[src/rtl/firc_src_pkg.sv]
// Shared widths, defaults and FSM state type for the coefficient-loading sample router.
// Optional feature macro: FIRC_SRC_CNT_EN (downstream sample counter).
package firc_pkg;
  localparam int SAMP_W    = 24;
  localparam int COEF_W    = 27;
  localparam int ADDR_W    = 5;
  localparam int NCOEF_DEF = 15;

  typedef enum logic [1:0] {
    IDLE,
    LOAD_COEF,
    STREAM,
    DRAIN
  } state_t;
endpackage

[src/rtl/firc_src_if.sv]
// Bus bundle for firc_src: coefficient writes, upstream/downstream sample
// handshakes, coefficient push port and status.
interface firc_src_if;
  import firc_pkg::*;

  logic              CoefWe;
  logic [ADDR_W-1:0] CoefWAddr;
  logic [COEF_W-1:0] CoefWI;
  logic [COEF_W-1:0] CoefWQ;
  logic              LoadReq;
  logic              UPush;
  logic              UStop;
  logic [SAMP_W-1:0] USampI;
  logic [SAMP_W-1:0] USampQ;
  logic              PushIn;
  logic              StopIn;
  logic [SAMP_W-1:0] SampI;
  logic [SAMP_W-1:0] SampQ;
  logic              PushCoef;
  logic [ADDR_W-1:0] CoefAddr;
  logic [COEF_W-1:0] CoefI;
  logic [COEF_W-1:0] CoefQ;
  logic              Busy;
  logic [15:0]       SampCnt;

  modport slave (
    input  CoefWe, CoefWAddr, CoefWI, CoefWQ, LoadReq,
    input  UPush, USampI, USampQ, StopIn,
    output UStop, PushIn, SampI, SampQ,
    output PushCoef, CoefAddr, CoefI, CoefQ,
    output Busy, SampCnt
  );

  modport master (
    output CoefWe, CoefWAddr, CoefWI, CoefWQ, LoadReq,
    output UPush, USampI, USampQ, StopIn,
    input  UStop, PushIn, SampI, SampQ,
    input  PushCoef, CoefAddr, CoefI, CoefQ,
    input  Busy, SampCnt
  );
endinterface

[src/rtl/firc_src_fifo.sv]
// Synchronous FIFO with first-word fall-through head; depth must be a power of 2.
// Pointers carry one extra wrap bit to tell full from empty.
module firc_src_fifo #(
  parameter int W     = 48,
  parameter int DEPTH = 8
) (
  input  logic         Clk,
  input  logic         Reset,
  input  logic         push,
  input  logic         pop,
  input  logic [W-1:0] din,
  output logic [W-1:0] dout,
  output logic         full,
  output logic         empty
);
  localparam int AW = $clog2(DEPTH);

  logic [W-1:0] mem [DEPTH];
  logic [AW:0]  wp;
  logic [AW:0]  rp;
  logic         wr;
  logic         rd;

  assign wr = push && !full;
  assign rd = pop && !empty;

  always_ff @(posedge Clk) begin
    if (Reset) begin
      wp <= '0;
      rp <= '0;
    end else begin
      if (wr) wp <= wp + (AW+1)'(1);
      if (rd) rp <= rp + (AW+1)'(1);
    end
  end

  always_ff @(posedge Clk) begin
    if (wr) mem[wp[AW-1:0]] <= din;
  end

  assign dout  = mem[rp[AW-1:0]];
  assign empty = (wp == rp);
  assign full  = (wp[AW] != rp[AW]) &&
                 (wp[AW-1:0] == rp[AW-1:0]);
endmodule

[src/rtl/firc_src.sv]
// Sample router that pauses the stream to push a shadow coefficient table downstream.
// Optional: define FIRC_SRC_CNT_EN for a saturating downstream sample counter.
module firc_src
  import firc_pkg::*;
#(
  parameter int FIFO_DEPTH = 8,
  parameter int NCOEF      = NCOEF_DEF
) (
  input logic      Clk,
  input logic      Reset,
  firc_src_if.slave bus
);
  localparam int TBL = 1 << ADDR_W;
  localparam logic [ADDR_W-1:0] LAST = ADDR_W'(NCOEF);

  state_t state_q;
  state_t state_d;

  logic [COEF_W-1:0] shad_i [TBL];
  logic [COEF_W-1:0] shad_q [TBL];
  logic              pcoef_q;
  logic [ADDR_W-1:0] addr_q;
  logic [COEF_W-1:0] ci_q;
  logic [COEF_W-1:0] cq_q;
  logic [ADDR_W-1:0] nxt_addr;
  logic [COEF_W-1:0] rd_i;
  logic [COEF_W-1:0] rd_q;
  logic              wr_en;
  logic              fwd;
  logic              fifo_full;
  logic              fifo_empty;
  logic              fwd_state;
  logic              push;
  logic [2*SAMP_W-1:0] head;

  assign fwd_state = (state_q == STREAM) ||
                     (state_q == DRAIN);
  assign bus.UStop  = !Reset &&
                      (fifo_full || state_q == DRAIN);
  assign bus.PushIn = !Reset && fwd_state &&
                      !fifo_empty && !bus.StopIn;
  assign bus.Busy   = !Reset &&
                      (state_q == LOAD_COEF || state_q == DRAIN);
  assign push = bus.UPush && !bus.UStop;

  firc_src_fifo #(
    .W     (2*SAMP_W),
    .DEPTH (FIFO_DEPTH)
  ) u_fifo (
    .Clk   (Clk),
    .Reset (Reset),
    .push  (push),
    .pop   (bus.PushIn),
    .din   ({bus.USampI, bus.USampQ}),
    .dout  (head),
    .full  (fifo_full),
    .empty (fifo_empty)
  );

  // Head is masked so nothing stale leaks out of an empty FIFO.
  assign bus.SampI = (!Reset && !fifo_empty) ?
                     head[2*SAMP_W-1:SAMP_W] : '0;
  assign bus.SampQ = (!Reset && !fifo_empty) ?
                     head[SAMP_W-1:0] : '0;

  always_ff @(posedge Clk) begin
    if (Reset) state_q <= IDLE;
    else       state_q <= state_d;
  end

  always_comb begin
    state_d = state_q;
    unique case (state_q)
      IDLE:      if (bus.LoadReq) state_d = LOAD_COEF;
      LOAD_COEF: if (addr_q == LAST) state_d = STREAM;
      STREAM:    if (bus.LoadReq) state_d = DRAIN;
      DRAIN:     if (fifo_empty) state_d = LOAD_COEF;
      default:   state_d = IDLE;
    endcase
  end

  assign wr_en = bus.CoefWe &&
                 bus.CoefWAddr != '0 &&
                 bus.CoefWAddr <= LAST &&
                 (state_q == IDLE || state_q == STREAM);

  always_ff @(posedge Clk) begin
    if (Reset) begin
      for (int i = 0; i < TBL; i++) begin
        shad_i[i] <= '0;
        shad_q[i] <= '0;
      end
    end else if (wr_en) begin
      shad_i[bus.CoefWAddr] <= bus.CoefWI;
      shad_q[bus.CoefWAddr] <= bus.CoefWQ;
    end
  end

  // A write landing with LoadReq is forwarded into the first push.
  assign nxt_addr = (state_q == LOAD_COEF) ?
                    addr_q + ADDR_W'(1) : ADDR_W'(1);
  assign fwd  = wr_en && (bus.CoefWAddr == nxt_addr);
  assign rd_i = fwd ? bus.CoefWI : shad_i[nxt_addr];
  assign rd_q = fwd ? bus.CoefWQ : shad_q[nxt_addr];

  always_ff @(posedge Clk) begin
    if (Reset || state_d != LOAD_COEF) begin
      pcoef_q <= 1'b0;
      addr_q  <= '0;
      ci_q    <= '0;
      cq_q    <= '0;
    end else begin
      pcoef_q <= 1'b1;
      addr_q  <= nxt_addr;
      ci_q    <= rd_i;
      cq_q    <= rd_q;
    end
  end

  assign bus.PushCoef = pcoef_q;
  assign bus.CoefAddr = addr_q;
  assign bus.CoefI    = ci_q;
  assign bus.CoefQ    = cq_q;

`ifdef FIRC_SRC_CNT_EN
  logic [15:0] cnt_q;

  always_ff @(posedge Clk) begin
    if (Reset) cnt_q <= '0;
    else if (state_d == LOAD_COEF &&
             state_q != LOAD_COEF) cnt_q <= '0;
    else if (bus.PushIn && cnt_q != 16'hFFFF)
      cnt_q <= cnt_q + 16'd1;
  end

  assign bus.SampCnt = cnt_q;
`else
  assign bus.SampCnt = '0;
`endif
endmodule

[src/flat_wrapper.sv]
// flat-port wrapper written by rule: the top's interface ports become plain ports
module firc_src_flat import firc_pkg::*;
#(
  parameter int FIFO_DEPTH = 8,
  parameter int NCOEF      = NCOEF_DEF
)
  (Clk, Reset, bus_CoefWe, bus_CoefWAddr, bus_CoefWI, bus_CoefWQ, bus_LoadReq, bus_UPush, bus_USampI, bus_USampQ, bus_StopIn, bus_UStop, bus_PushIn, bus_SampI, bus_SampQ, bus_PushCoef, bus_CoefAddr, bus_CoefI, bus_CoefQ, bus_Busy, bus_SampCnt);
  firc_src_if bus_i ();
  input logic Clk;
  input logic Reset;
  input wire logic [$bits(bus_i.CoefWe)-1:0] bus_CoefWe;
  input wire logic [$bits(bus_i.CoefWAddr)-1:0] bus_CoefWAddr;
  input wire logic [$bits(bus_i.CoefWI)-1:0] bus_CoefWI;
  input wire logic [$bits(bus_i.CoefWQ)-1:0] bus_CoefWQ;
  input wire logic [$bits(bus_i.LoadReq)-1:0] bus_LoadReq;
  input wire logic [$bits(bus_i.UPush)-1:0] bus_UPush;
  input wire logic [$bits(bus_i.USampI)-1:0] bus_USampI;
  input wire logic [$bits(bus_i.USampQ)-1:0] bus_USampQ;
  input wire logic [$bits(bus_i.StopIn)-1:0] bus_StopIn;
  output wire logic [$bits(bus_i.UStop)-1:0] bus_UStop;
  output wire logic [$bits(bus_i.PushIn)-1:0] bus_PushIn;
  output wire logic [$bits(bus_i.SampI)-1:0] bus_SampI;
  output wire logic [$bits(bus_i.SampQ)-1:0] bus_SampQ;
  output wire logic [$bits(bus_i.PushCoef)-1:0] bus_PushCoef;
  output wire logic [$bits(bus_i.CoefAddr)-1:0] bus_CoefAddr;
  output wire logic [$bits(bus_i.CoefI)-1:0] bus_CoefI;
  output wire logic [$bits(bus_i.CoefQ)-1:0] bus_CoefQ;
  output wire logic [$bits(bus_i.Busy)-1:0] bus_Busy;
  output wire logic [$bits(bus_i.SampCnt)-1:0] bus_SampCnt;
  assign bus_i.CoefWe = bus_CoefWe;
  assign bus_i.CoefWAddr = bus_CoefWAddr;
  assign bus_i.CoefWI = bus_CoefWI;
  assign bus_i.CoefWQ = bus_CoefWQ;
  assign bus_i.LoadReq = bus_LoadReq;
  assign bus_i.UPush = bus_UPush;
  assign bus_i.USampI = bus_USampI;
  assign bus_i.USampQ = bus_USampQ;
  assign bus_i.StopIn = bus_StopIn;
  assign bus_UStop = bus_i.UStop;
  assign bus_PushIn = bus_i.PushIn;
  assign bus_SampI = bus_i.SampI;
  assign bus_SampQ = bus_i.SampQ;
  assign bus_PushCoef = bus_i.PushCoef;
  assign bus_CoefAddr = bus_i.CoefAddr;
  assign bus_CoefI = bus_i.CoefI;
  assign bus_CoefQ = bus_i.CoefQ;
  assign bus_Busy = bus_i.Busy;
  assign bus_SampCnt = bus_i.SampCnt;
  firc_src #(.FIFO_DEPTH(FIFO_DEPTH), .NCOEF(NCOEF)) u_core (.Clk(Clk), .Reset(Reset), .bus(bus_i));
endmodule
[config.mk]
export PLATFORM = ihp-sg13g2
export DESIGN_NAME = firc_src_flat
export DESIGN_NICKNAME = d
export VERILOG_FILES = /design/src/rtl/firc_src_pkg.sv /design/src/rtl/firc_src_if.sv /design/src/rtl/firc_src_fifo.sv /design/src/rtl/firc_src.sv /design/src/flat_wrapper.sv
export SDC_FILE = /design/constraint.sdc
export NUM_CORES = 2
export LEC_CHECK = 0
export BUFFER_PORTS_ARGS = -buffer_cell sg13g2_buf_4
export CORE_ASPECT_RATIO = 1.5
export CORE_MARGIN = 35
export CORE_UTILIZATION = 57
export CTS_CLUSTER_SIZE = 7
export DETAILED_ROUTE_END_ITERATION = 6
export PLACE_DENSITY_LB_ADDON = 0.08
export SLEW_MARGIN = 10
export SYNTH_ARGS = -nofsm -noshare
export SYNTH_HDL_FRONTEND = slang
export SYNTH_SLANG_ARGS = --single-unit
[constraint.sdc]
create_clock -name Clk -period 2.1 [get_ports Clk]
set_clock_uncertainty 0.15 [all_clocks]
set_input_delay 0.42 -clock Clk [delete_from_list [all_inputs] [get_ports Clk]]
set_output_delay 0.42 -clock Clk [all_outputs]
set_load 0.03 [all_outputs]
==> impl_metrics.py <==
metrics = {
    "floorplan": {
        "io_pins": 240,
        "start_util": 0.577,
        "row_count": 143,
        "nWellTaps": 0,
        "dieArea_sq_um": 268000,
        "die_h_microns": 617,
        "core_sq_um": 197000,
        "fp.dieW_microns": 435,
    },
    "timing": {
        "worstMarginPinSlew_ps": 340,
        "max_freq_ghz": 0.476,
        "drv_fanout": 1,
        "setup_viol": 1,
        "min_period_ps": 2100,
        "maxSlewViolCount": 0,
        "max_slew_margin": 0.864,
        "rsz0062_at_grt": "true",
        "fin_ws_ps": -1.29,
        "whs_ps": 85.2,
        "final_hold_viol_count": 0,
        "period_share": 1.00,
    },
    "clock_tree": {
        "clock_path_buffers": 4,
        "path_clk_slew_ps": 20,
        "cts_made_buffers": 230,
        "cts_max_level": 5,
        "cts_tree": "done",
        "cts_sinks": 1267,
        "insertion_delay_ps": 430,
        "clockRootBuffer": "buf_16",
    },
    "grt": {
        "grt_pass1_wl_mm": 392,
        "grt_overflow": 0,
        "grt_use_total": 0.125,
        "grt_antenna_before_repair": 2,
        "grt_pass1_vias": 50296,
        "grt_max_degree": 17,
    },
    "detailed_routing": {
        "finalWirelength_mm": 267,
        "route.metal3.wl_mm": 108,
        "metal2_length_mm": 143,
        "drt_pass1_iterations": 5,
        "drc": 0,
        "first_iter_violations": 3824,
        "top_layer": "Metal5",
        "avgViaCountPerCell": 6.08,
        "wl_metal4_mm": 16.0,
        "detail-route-antenna-nets": 0,
        "vias": 51577,
        "wire_per_inst_microns": 31.5,
    },
    "cells_and_area": {
        "fillCellCount": 8499,
        "antennaDiodeCount": 0,
        "nets": 8594,
        "final_cell_mix": "1737 x nand2_1, 1267 x tiehi, 1258 x dfrbpq_1",
        "final_util": 0.728,
        "layout_commonest_cell": "nand2_1",
        "area_growth_pct": 26.1,
        "final_cell_area_sq_um": 143000,
        "layout-drive-gt1-share": 0.122,
    },
    "critical_path": {
        "worstPathCellList": "buf_8 > buf_8 > buf_8 > mux4_1 > a21oi_1 > nor2_2 > buf_8",
        "cp-end-kind": "output pin",
        "crit_path_frequent_cell": "buf_8",
        "criticalPathCategory": "register to output pin",
        "cpPeakStageDelay_ps": 220,
        "cp_data_required_time_ps": 1530,
        "cpMaxStageDelayCell": "dfrbpq_2",
        "critPathLaunchType": "register",
        "path_delay_family": "buffers and inverters",
        "crit_fanout": 8,
        "crit_buf_inv": 4,
        "crit_arrival_ps": 1530,
    },
    "pwr": {
        "irDropWorstVdd_mv": 20.9,
        "power_density_nw_per_um2": 442,
        "p_leak_nw": 4420,
    },
    "placement": {
        "portBuffers": 223,
        "dp_hpwl_mm": 204,
        "gp_congestion": 0.534,
        "placed_area_sq_um": 129000,
        "dp_slack_ps": -6.45,
    },
    "min_path": {
        "hold_path_class": "input pin to register",
    },
    "flow_run": {
        "drv_cap": 0,
    },
    "outcome": {
        "violations": "max-fanout violations, negative setup slack",
        "status": "complete, but fails checks",
    },
    "yosys": {
        "syn_area_sq_um": 114000,
        "synth.top_cell.area_share": 0.546,
        "ys_top_cells_by_area": "dfrbpq_1 55%, nand2_1 11%, o21ai_1 7.4%",
        "synth.distinct_cells": 37,
        "yosys.area.top_type": "dfrbpq_1",
        "synthCells": 6275,
        "synth-seq-cells": 1267,
        "yosys_warnings": 1,
        "avgSynthCellArea_sq_um": 18.1,
        "yosysSeqAreaShare": 0.546,
        "synth_flop_cell": "dfrbpq_1",
    },
}
flip-flops by register name, indices dropped and copies added, names as in the netlist, named ones only:
register / flops
u_core.bus.PushCoef: 1
u_core.bus.CoefQ: 27
u_core.state_q: 2
u_core.u_fifo.rp: 4
u_core.shad_i: 405
u_core.bus.CoefI: 27
u_core.bus.CoefAddr: 5
u_core.u_fifo.wp: 4
u_core.u_fifo.mem: 384
u_core.shad_q: 405
worst paths after layout:
path	start	slack [ps]	cells past startpoint	endpoint
worst max-delay path	register	-1	7	bus_SampQ[0]
worst min-delay path	bus_CoefWQ[3]	90	3	u_core.bus.CoefQ[3]
worst max register to register	u_core.bus.CoefAddr[1]	80	11	u_core.bus.CoefQ[12]
worst min register to register	u_core.shad_q[2][7]	140	2	u_core.shad_q[2][7]
metal layers:
metal,track usage,vias up
Metal5,0,-
Metal4,0.00602,32
Metal3,0.182,1915
Metal2,0.327,24052
Metal1,-,25578
logic make-up after synthesis:
logic type,Yosys count,share of synthesized area
buffers and inverters,815,0.0754
xor gates and xnor gates,18,0.00230
muxes,545,0.104
AOI/OAI and AO/OA,1372,0.118
and+or+nand+nor,2256,0.154
DFF,1267,0.546
other,2,0.000128
timing repair:
action                                  in CTS  in global routing
gates resized for setup                    127                 79
pin swaps                                   21                 29
hold endpoints to repair                   518                  0
hold buffers                                99                  0
endpoints found under the setup margin      51                177
setup buffers                               12                 28
cells in the mapped netlist (74+ instances only):
cell,count
buf_2,251
a21oi_1,138
mux4_1,97
nand3_1,138
nor2_1,85
nand2_1,1738
buf_1,324
buf_8,74
buf_4,77
a21o_1,102
o21ai_1,923
mux2_1,448
a22oi_1,154
inv_1,74
dfrbpq_1,1267
worst register-to-register path: cells and delay by family (launching register included):
| kind | cells | stage delay, ps |
|---|---|---|
| compound gates | 2 | 260 |
| xor+xnor | 1 | 170 |
| buf+inv | 5 | 640 |
| flops | 1 | 280 |
| simple gates | 3 | 330 |
cell type report:
type,instances,area [sq um],area share
Timing Repair Buffer,1434,17400,0.121
Inverter,74,403,0.00281
Sequential cell,1267,62100,0.433
Multi-Input combinational cell,4191,43300,0.302
Clock buffer,241,10900,0.0762
Tie cell,1283,9310,0.0649
stage by stage:
step                power [mW]  cells  TNS (ps)
floorplan                 37.6   7556         0
global placement          38.7   8113         0
detailed placement        38.8   8114     -6.86
CTS                       63.4   8466     -4390
global route              64.8   8490     -7350
finish                    63.5   8490     -1.29
where the power goes:
| part | internal (mW) | switching, mW |
|---|---|---|
| registers | 34.7 | 0.527 |
| logic | 1.84 | 1.88 |
| clock network | 16.7 | 7.84 |
(Power assumes the default switching activity.)
